**config.mk**
```make
export PLATFORM = ihp-sg13g2
export DESIGN_NAME = calculate_checksum_flat
export DESIGN_NICKNAME = d
export VERILOG_FILES = /design/src/rtl/calculate_checksum_pkg.sv /design/src/rtl/calculate_checksum_if.sv /design/src/rtl/calculate_checksum_xor_reduce.sv /design/src/rtl/calculate_checksum.sv /design/src/flat_wrapper.sv
export SDC_FILE = /design/constraint.sdc
export NUM_CORES = 1
export LEC_CHECK = 0
export BUFFER_PORTS_ARGS = -buffer_cell sg13g2_buf_4
export CAP_MARGIN = 10
export CORE_MARGIN = 17
export CORE_UTILIZATION = 41
export DETAILED_ROUTE_END_ITERATION = 16
export PLACE_DENSITY = 0.78
export SYNTH_ARGS = -nofsm -noshare
export SYNTH_HDL_FRONTEND = slang
export SYNTH_HIERARCHICAL = 1
export SYNTH_SLANG_ARGS = --single-unit
```
**constraint.sdc**
```tcl
create_clock -name clk -period 1 [get_ports clk]
set_clock_uncertainty 0.15 [all_clocks]
set_input_delay 0 -clock clk [delete_from_list [all_inputs] [get_ports clk]]
set_output_delay 0 -clock clk [all_outputs]
set_load 0.05 [all_outputs]
```
**src/rtl/calculate_checksum_pkg.sv**
```systemverilog
// Shared NoC flit types and checksum widths.
package calculate_checksum_pkg;

    localparam int unsigned CHECKSUM_WIDTH = 8;

    typedef logic [CHECKSUM_WIDTH-1:0] checksum_t;

    typedef enum logic [1:0] {
        NOPE,
        HEAD,
        BODY,
        TAIL
    } flittype_t;

    typedef logic [9:0] flit_id_t;

    typedef struct packed {
        flittype_t  flit_type;
        logic [3:0] src;
        logic [3:0] dst;
        flit_id_t   id;
    } header_t;

    typedef struct packed {
        logic [31:0] reserved;
    } payload_nope_t;

    typedef union packed {
        logic [31:0]   raw;
        payload_nope_t nope;
    } payload_t;

    typedef struct packed {
        header_t   header;
        payload_t  payload;
        checksum_t checksum;
    } flit_t;

    // Header is 20 bits, so the data word is not byte-aligned and gets MSB zero padding.
    localparam int unsigned DATA_WIDTH = $bits(header_t) + $bits(payload_t);

endpackage

```
**src/rtl/calculate_checksum_if.sv**
```systemverilog
// Flit in / checksum results bundle for the checksum generator/checker.
interface calculate_checksum_if;
    import calculate_checksum_pkg::*;

    flit_t     flit_in;
    logic      flit_in_vld;
    checksum_t checksum;
    logic      is_valid;
    flit_t     flit_out;
    checksum_t checksum_q;
    logic      is_valid_q;
    flit_t     flit_out_q;
    logic      vld_q;

    modport master (
        output flit_in,
        output flit_in_vld,
        input  checksum,
        input  is_valid,
        input  flit_out,
        input  checksum_q,
        input  is_valid_q,
        input  flit_out_q,
        input  vld_q
    );

    modport slave (
        input  flit_in,
        input  flit_in_vld,
        output checksum,
        output is_valid,
        output flit_out,
        output checksum_q,
        output is_valid_q,
        output flit_out_q,
        output vld_q
    );

endinterface

```
**src/rtl/calculate_checksum_xor_reduce.sv**
```systemverilog
// Byte-wise XOR reduction over a packed vector of arbitrary width (MSB zero-padded).
module checksum_xor_reduce #(
    parameter int unsigned Width = 8
) (
    input  logic [Width-1:0] data,
    output logic [7:0]       result
);

    localparam int unsigned NumBytes = (Width + 7) / 8;

    logic [NumBytes*8-1:0] padded;

    always_comb begin
        padded = '0;
        padded[Width-1:0] = data;
        result = 8'h00;
        for (int unsigned i = 0; i < NumBytes; i++) begin
            result = result ^ padded[i*8 +: 8];
        end
    end

endmodule

```
**src/rtl/calculate_checksum.sv**
```systemverilog
// Flit checksum generator/checker with a combinational result and a registered copy.
module calculate_checksum
    import calculate_checksum_pkg::*;
(
    input logic               clk,
    input logic               nrst,
    calculate_checksum_if.slave bus
);

    logic [DATA_WIDTH-1:0] data;
    checksum_t             sum;

    // Checksum field is excluded from the data word.
    assign data = {bus.flit_in.header, bus.flit_in.payload};

    checksum_xor_reduce #(
        .Width (DATA_WIDTH)
    ) u_xor_reduce (
        .data   (data),
        .result (sum)
    );

    assign bus.checksum = sum;
    assign bus.is_valid = (bus.flit_in.checksum == sum);

    always_comb begin
        bus.flit_out          = bus.flit_in;
        bus.flit_out.checksum = sum;
    end

    always_ff @(posedge clk or negedge nrst) begin
        if (!nrst) begin
            bus.vld_q      <= 1'b0;
            bus.checksum_q <= '0;
            bus.is_valid_q <= 1'b0;
            bus.flit_out_q <= '0;
        end else begin
            bus.vld_q <= bus.flit_in_vld;
            if (bus.flit_in_vld) begin
                bus.checksum_q <= sum;
                bus.is_valid_q <= bus.is_valid;
                bus.flit_out_q <= bus.flit_out;
            end
        end
    end

endmodule

```
**src/flat_wrapper.sv**
```systemverilog
// flat-port wrapper written by rule: the top's interface ports become plain ports
module calculate_checksum_flat import calculate_checksum_pkg::*;
  (clk, nrst, bus_flit_in, bus_flit_in_vld, bus_checksum, bus_is_valid, bus_flit_out, bus_checksum_q, bus_is_valid_q, bus_flit_out_q, bus_vld_q);
  calculate_checksum_if bus_i ();
  input logic clk;
  input logic nrst;
  input wire logic [$bits(bus_i.flit_in)-1:0] bus_flit_in;
  input wire logic [$bits(bus_i.flit_in_vld)-1:0] bus_flit_in_vld;
  output wire logic [$bits(bus_i.checksum)-1:0] bus_checksum;
  output wire logic [$bits(bus_i.is_valid)-1:0] bus_is_valid;
  output wire logic [$bits(bus_i.flit_out)-1:0] bus_flit_out;
  output wire logic [$bits(bus_i.checksum_q)-1:0] bus_checksum_q;
  output wire logic [$bits(bus_i.is_valid_q)-1:0] bus_is_valid_q;
  output wire logic [$bits(bus_i.flit_out_q)-1:0] bus_flit_out_q;
  output wire logic [$bits(bus_i.vld_q)-1:0] bus_vld_q;
  assign bus_i.flit_in = bus_flit_in;
  assign bus_i.flit_in_vld = bus_flit_in_vld;
  assign bus_checksum = bus_i.checksum;
  assign bus_is_valid = bus_i.is_valid;
  assign bus_flit_out = bus_i.flit_out;
  assign bus_checksum_q = bus_i.checksum_q;
  assign bus_is_valid_q = bus_i.is_valid_q;
  assign bus_flit_out_q = bus_i.flit_out_q;
  assign bus_vld_q = bus_i.vld_q;
  calculate_checksum u_core (.clk(clk), .nrst(nrst), .bus(bus_i));
endmodule
```
==> results of run 1 <==
## layer usage
layer / up-vias / wire (µm)
Metal1: 1416 / -
Metal2: 1241 / 9210
Metal3: 18 / 6610
Metal4: 0 / 95
Metal5: - / 0
## final cells by class
class,instances,area share
clock buffer,17,0.0389
clock inverter,2,0.00108
multi-input combinational,116,0.188
sequential,62,0.302
timing repair buffer,350,0.470
## registers in the layout (all words and copies together) (netlist names)
name	flops
u_core/bus.is_valid_q	1
u_core/bus.vld_q	1
u_core/bus.flit_out_q	52
u_core/bus.checksum_q	8
## through the flow
| stage | hold slack, ps | TNS, ps | util |
|---|---|---|---|
| floorplan | -118 | -1960 | - |
| global placement | 77.2 | -414 | 0.649 |
| detailed placement | 82.3 | -1390 | 0.652 |
| CTS | 11.5 | -329 | 0.763 |
| global route | -18.2 | -375 | 0.764 |
| finish | -28.8 | -189 | 0.764 |
## critical path, cell delays in order
cell and delay, ps:
buf_8 50, xor2_1 130, xnor2_1 130, xnor2_1 170, xnor2_1 150, nand4_1 150
nor2_2 120, buf_8 110
## power groups by stage
stage	sequential (mW)	combinational, mW	clock (mW)
2_1_floorplan	4.35	1.37	0
3_3_place_gp	3.86	3.08	0
3_5_place_dp	3.87	3.11	0
4_1_cts	3.84	3.29	1.92
5_1_grt	3.88	3.43	2.04
6_report	3.84	3.29	1.90
## kinds of logic (layout without fill, tap and decap cells)
logic type	after synthesis	count (layout)	synth area share
xor gates and xnor gates	52	52	0.135
buffers and inverters	75	369	0.116
DFF	62	62	0.544
muxes	61	61	0.198
and+or+nand+nor	3	3	0.00585
## synth_stat cells, drive strengths merged
| cell | n |
|---|---|
| mux2 | 61 |
| xnor2 | 40 |
| nor2 | 1 |
| dfrbpq | 62 |
| buf | 75 |
| nand4 | 2 |
| xor2 | 12 |
## worst max-delay path by stage
stage	from	endpoint	slack (ps)	depth (start not counted)
after global placement	bus_flit_in[9]	u_core/bus.is_valid_q	-240	8
after detailed placement	bus_flit_in[9]	u_core/bus.is_valid_q	-290	8
after floorplan	bus_flit_in[59]	u_core/bus.is_valid_q	-600	7
after CTS	bus_flit_in[9]	bus_is_valid	-190	8
final	bus_flit_in[41]	bus_is_valid	-160	8
after global routing	bus_flit_in[9]	bus_is_valid	-260	8
## what timing repair did
item	in CTS	in global routing
endpoints found under the setup margin	1	2
gates resized for setup	5	2
pin swaps	6	9
setup buffers	3	2
endpoints found under the hold margin	69	1
==> metrics.txt, run 1 <==
worst hold stages=6; worst hold endpoint=u_core/bus.is_valid_q; Die ar.=22,700 µm²; crit-path max FO=2; Die Width=151 µm; H-tree depth=4; first-pass GRT wire length=23,200 µm; Reg area=3040 µm²; Post-Syn Area=5580 µm²; synthesized net count=316; max cap viols=0; Vert. Die Dim=151 µm; placed instance area=8580 µm²; Worst VDD drop=8.62 mV; hpwl dp=12,400 µm; sw frac=0.302; ant diodes=0; global placement routability congestion=0.602; setup slack after layout=-160 ps; max-fanout violation count=1; clk slew on worst S/H paths=30 ps; DRC=0; post-synthesis average cell area=22.1 µm²; Metal3 GRT Util=0.142; Layout fillers=499; sequential area share after synthesis=0.544; largest net degree at the start of global routing=17; via count=2,675; drt total wl=15,900 µm; share of cells above drive strength 1=0.420; Static Leak=320 nW; Skew-Pair Late Insertion Delay=320 ps; vias per cell=4.89; crit path launch type=input pin; fmax=0.862 GHz; crit end category=output pin; Multi-input gate area=1890 µm²; post-synth top area share=0.544; minimum clock period=1160 ps; Int Power=6.30 mW; Worst Reg2Reg Path Length in Cells=2; cell taking the most area after synthesis=dfrbpq_1; worst rel slew slack=0.903; hold slack=-28.8 ps; R2R Path Start=u_core/bus.flit_out_q[19]; Comb power frac=0.364; Clock power frac=0.210; pwr/cell area=897 nW/µm²; worst slew pin tran=244 ps; vias in the first global route=2,973; most frequent cells in the layout=buf_4 (200), buf_1 (78), dfrbpq_1 (62), mux2_1 (61), dlygate4sd3_1 (60); Site Rows=30; initial antenna violation count=0; Routed WL per cell=29.1 µm; top post-synthesis cells by area=dfrbpq_1 (54%), mux2_1 (20%), xnor2_1 (10%); dpl ws=-294 ps; WP data required=850 ps; Final Cycle Share=1.16; clock sinks=62; Antenna Nets Post-Route=0; Metal4 GRT Util=0.000408; TritonRoute pass-1 iters=4; cell area after layout=10,100 µm²; I/O Pins=202; flop-to-flop setup slack=60 ps; Initial DRC Count=89; count of different cell masters after synthesis=9; RSZ-0062 raised after global routing=true; Tot Pwr=9.03 mW; synthesized flop and latch total=62; num tapcells=0; final net count=610; Clock Tree Root=buf_4; Sequential Power Share=0.425; GRT Metal2 Usage=0.253; Initial Util=0.424; Total GRT Usage=0.0957; Clock Path Buffers=2; Mapped Cells=253; core area=13,200 µm²; failing checks=hold timing, fanout limit, setup timing; Final Max Slew Viols=0; endpoints failing setup=2; DP Cell Count=466; Fin. Hold Viols=1; status=finished, violations left; final non-filler cell total=547; Worst Path Arrival=1010 ps; commonest non-fill, non-tap cell in the layout=buf_4; min-delay worst type=in2reg; area growth from synthesis to layout=80.4%; hold_sp=bus_flit_in[5]; yosys warns=5; reg2reg end=u_core/bus.flit_out_q[19]; GR peak layer=Metal2; CP Class=in2out; cts bufs inserted=17; NetSw=2.73 mW; # hold bufs at CTS=60; CTS tree=done; final global-route overflow total=0; port bufs=201
Power figures use the tool's default switching activity.
==> run 2: changes to the inputs <==
--- a/config.mk
+++ b/config.mk
@@ -5,12 +5,13 @@
 export SDC_FILE = /design/constraint.sdc
 export NUM_CORES = 1
 export LEC_CHECK = 0
+export ABC_AREA = 1
 export BUFFER_PORTS_ARGS = -buffer_cell sg13g2_buf_4
-export CAP_MARGIN = 10
 export CORE_MARGIN = 17
-export CORE_UTILIZATION = 41
+export CORE_UTILIZATION = 43
 export DETAILED_ROUTE_END_ITERATION = 16
-export PLACE_DENSITY = 0.78
+export PLACE_DENSITY = 0.79
+export SKIP_LAST_GASP = 1
 export SYNTH_ARGS = -nofsm -noshare
 export SYNTH_HDL_FRONTEND = slang
 export SYNTH_HIERARCHICAL = 1
==> run 2 against run 1 <==
The run still ends with hold timing, fanout limit, setup timing unresolved. Area after synthesis up 13%. Register-to-register slack worse by 20 ps. Global-route usage up 0.90 points. Hold slack worse by 140 ps. Clock power about the same. Design area up 14%. Via count up 26%. Highest routed layer unchanged.
==> metrics.txt, run 2 <==
sequential area share after synthesis=0.483 (was 0.544); ant diodes=0 (unchanged); Post-synth top flop=dfrbpq_1 (unchanged); Initial Util=0.445 (was 0.424); worst rel slew slack=0.905 (was 0.903); post-synthesis average cell area=18.3 µm² (was 22.1 µm²); hold slack=-167 ps (was -28.8 ps); final non-filler cell total=683 (was 547); Post-synth top cells=buf_1 (68), dfrbpq_1 (62), mux2_1 (60), nand2_1 (60), xnor2_1 (40) (was buf_1 (68), dfrbpq_1 (62), mux2_1 (61)); DP Cell Count=557 (was 466); clock sinks=62 (unchanged); dpl ws=-196 ps (was -294 ps); share of cells above drive strength 1=0.362 (was 0.420); Reg area=3040 µm² (unchanged); CTS tree=done (unchanged); biggest registers after layout=u_core/bus.flit_out_q: 52 flops, u_core/bus.checksum_q: 8 flops (unchanged); vias per cell=4.93 (was 4.89); Vert. Die Dim=155 µm (was 151 µm); pwr/cell area=764 nW/µm² (was 897 nW/µm²); I/O Pins=202 (unchanged); CP Class=in2out (unchanged); Final Cycle Share=1.16 (about the same); cell taking the most area after synthesis=dfrbpq_1 (unchanged); max-fanout violation count=1 (unchanged); RSZ-0062 raised after global routing=true (unchanged); Static Leak=313 nW (was 320 nW); fmax=0.861 GHz (was 0.862 GHz); Site Rows=31 (was 30); Clock Path Buffers=2 (unchanged); Routed WL per cell=26.8 µm (was 29.1 µm); drt total wl=18,300 µm (was 15,900 µm); setup slack after layout=-161 ps (was -160 ps); vias in the first global route=3,715 (was 2,973); minimum clock period=1160 ps (about the same); Worst VDD drop=13.3 mV (was 8.62 mV); Antenna Nets Post-Route=0 (unchanged); Clock Tree Root=buf_4 (unchanged); crit-path max FO=3 (was 2); worst slew pin tran=237 ps (was 244 ps); Final Max Slew Viols=0 (unchanged); yosys warns=5 (unchanged); synthesized flop and latch total=62 (unchanged); Die Width=155 µm (was 151 µm); Mapped Cells=343 (was 253); Fin. Hold Viols=1 (unchanged); initial antenna violation count=0 (unchanged); DRC=0 (unchanged); global placement routability congestion=0.592 (was 0.602); cts bufs inserted=17 (unchanged); hpwl dp=13,400 µm (was 12,400 µm); Die ar.=24,000 µm² (was 22,700 µm²); core area=14,100 µm² (was 13,200 µm²); final setup TNS=-161 ps (was -189 ps); crit end category=output pin (unchanged); Layout fillers=481 (was 499); Total GRT Usage=0.105 (was 0.0957); via count=3,364 (was 2,675); TritonRoute pass-1 iters=4 (unchanged); crit path launch type=input pin (unchanged); endpoints failing setup=1 (was 2); port bufs=201 (unchanged); commonest non-fill, non-tap cell in the layout=buf_4 (unchanged); count leader, synth=buf_1 (unchanged); post-synth top area share=0.483 (was 0.544); count of different cell masters after synthesis=14 (was 9); Largest Register=u_core/bus.flit_out_q (unchanged); num tapcells=0 (unchanged); status=finished, violations left (unchanged); most frequent cells in the layout=buf_4 (197), dlygate4sd3_1 (101), buf_1 (75), dfrbpq_1 (62), mux2_1 (60) (was buf_4 (200), buf_1 (78), dfrbpq_1 (62), mux2_1 (61), dlygate4sd3_1 (60)); failing checks=hold timing, fanout limit, setup timing (unchanged); Skew-Pair Late Insertion Delay=320 ps (about the same); Largest register FFs=52 (unchanged); top post-synthesis cells by area=dfrbpq_1 (48%), mux2_1 (17%), xnor2_1 (9.2%) (was dfrbpq_1 (54%), mux2_1 (20%), xnor2_1 (10%)); Multi-input gate area=2540 µm² (was 1890 µm²); area growth from synthesis to layout=83.1% (was 80.4%); final net count=746 (was 610); min-delay worst type=in2reg (unchanged); largest net degree at the start of global routing=17 (unchanged); Initial DRC Count=173 (was 89); final global-route overflow total=0 (unchanged); WP data required=850 ps (about the same); Post-Syn Area=6290 µm² (was 5580 µm²); first-pass GRT wire length=27,900 µm (was 23,200 µm); Worst Path Arrival=1010 ps (about the same); synthesized net count=406 (was 316); max cap viols=0 (unchanged); H-tree depth=4 (unchanged); final core occ=0.815 (was 0.764); clk slew on worst S/H paths=30 ps (about the same)
[run 2: metrics by stage]
step / instance area (µm²) / power [mW] / hold slack [ps]
CTS: 11500 / 8.77 / -175
global route: 11500 / 9.14 / -151
floorplan: 6320 / 5.39 / -118
detailed placement: 9280 / 6.50 / 19.6
global placement: 9280 / 6.46 / 16.8
finish: 11500 / 8.80 / -167
[run 2: cell type report]
type                            count  share of cell area
Sequential cell                    62               0.264
Inverter                           12             0.00567
Clock buffer                       17              0.0340
Timing Repair Buffer              396               0.475
Multi-Input combinational cell    194               0.220
Clock inverter                      2            0.000946
[run 2: worst paths after layout]
check / start / endpoint / slack, ps / cells past startpoint
max: bus_flit_in[18] / bus_is_valid / -160 / 10
min: bus_flit_in[4] / u_core/bus.is_valid_q / -170 / 6
max reg2reg: u_core/bus.flit_out_q[17] / u_core/bus.flit_out_q[17] / 40 / 2
min reg2reg: u_core/bus.flit_out_q[39] / u_core/bus.flit_out_q[39] / 170 / 1
max in group asynchronous: nrst / u_core/bus.flit_out_q[29] / 240 / 4
min in group asynchronous: nrst / u_core/bus.flit_out_q[46] / 160 / 3
[run 2: worst max-delay path, stage by stage]
cell and delay, ps:
buf_4 80, xnor2_1 130, xnor2_1 130, nand2_1 80, nand2_2 40, xnor2_1 140, nand2_1 110, nor2_2 80
and2_2 120, buf_8 90
[run 2: what timing repair did]
item,in CTS,in global routing
setup endpoints to repair,1,8
endpoints found under the hold margin,80,2
cloned,0,0
setup buffers,3,2
pin swaps,9,12
gates resized for setup,6,9
hold buffers,103,1
[run 2: logic make-up after synthesis]
logic type	Yosys count	share of synthesized area
XOR/XNOR	56	0.129
buffers and inverters	87	0.119
flip-flops	62	0.483
multiplexers	60	0.173
AND/OR/NAND/NOR	78	0.0961
[run 2: metal layers]
layer   up-vias  track usage  wire (µm)
Metal5        -            0          0
Metal2     1540        0.285      10700
Metal3       52        0.150       7310
Metal4        0            0        255
Metal1     1772            -          -
[run 2: power breakdown]
group / switching, mW / internal [mW]
registers: 0.130 / 3.64
logic: 1.68 / 1.45
clock network: 0.691 / 1.21
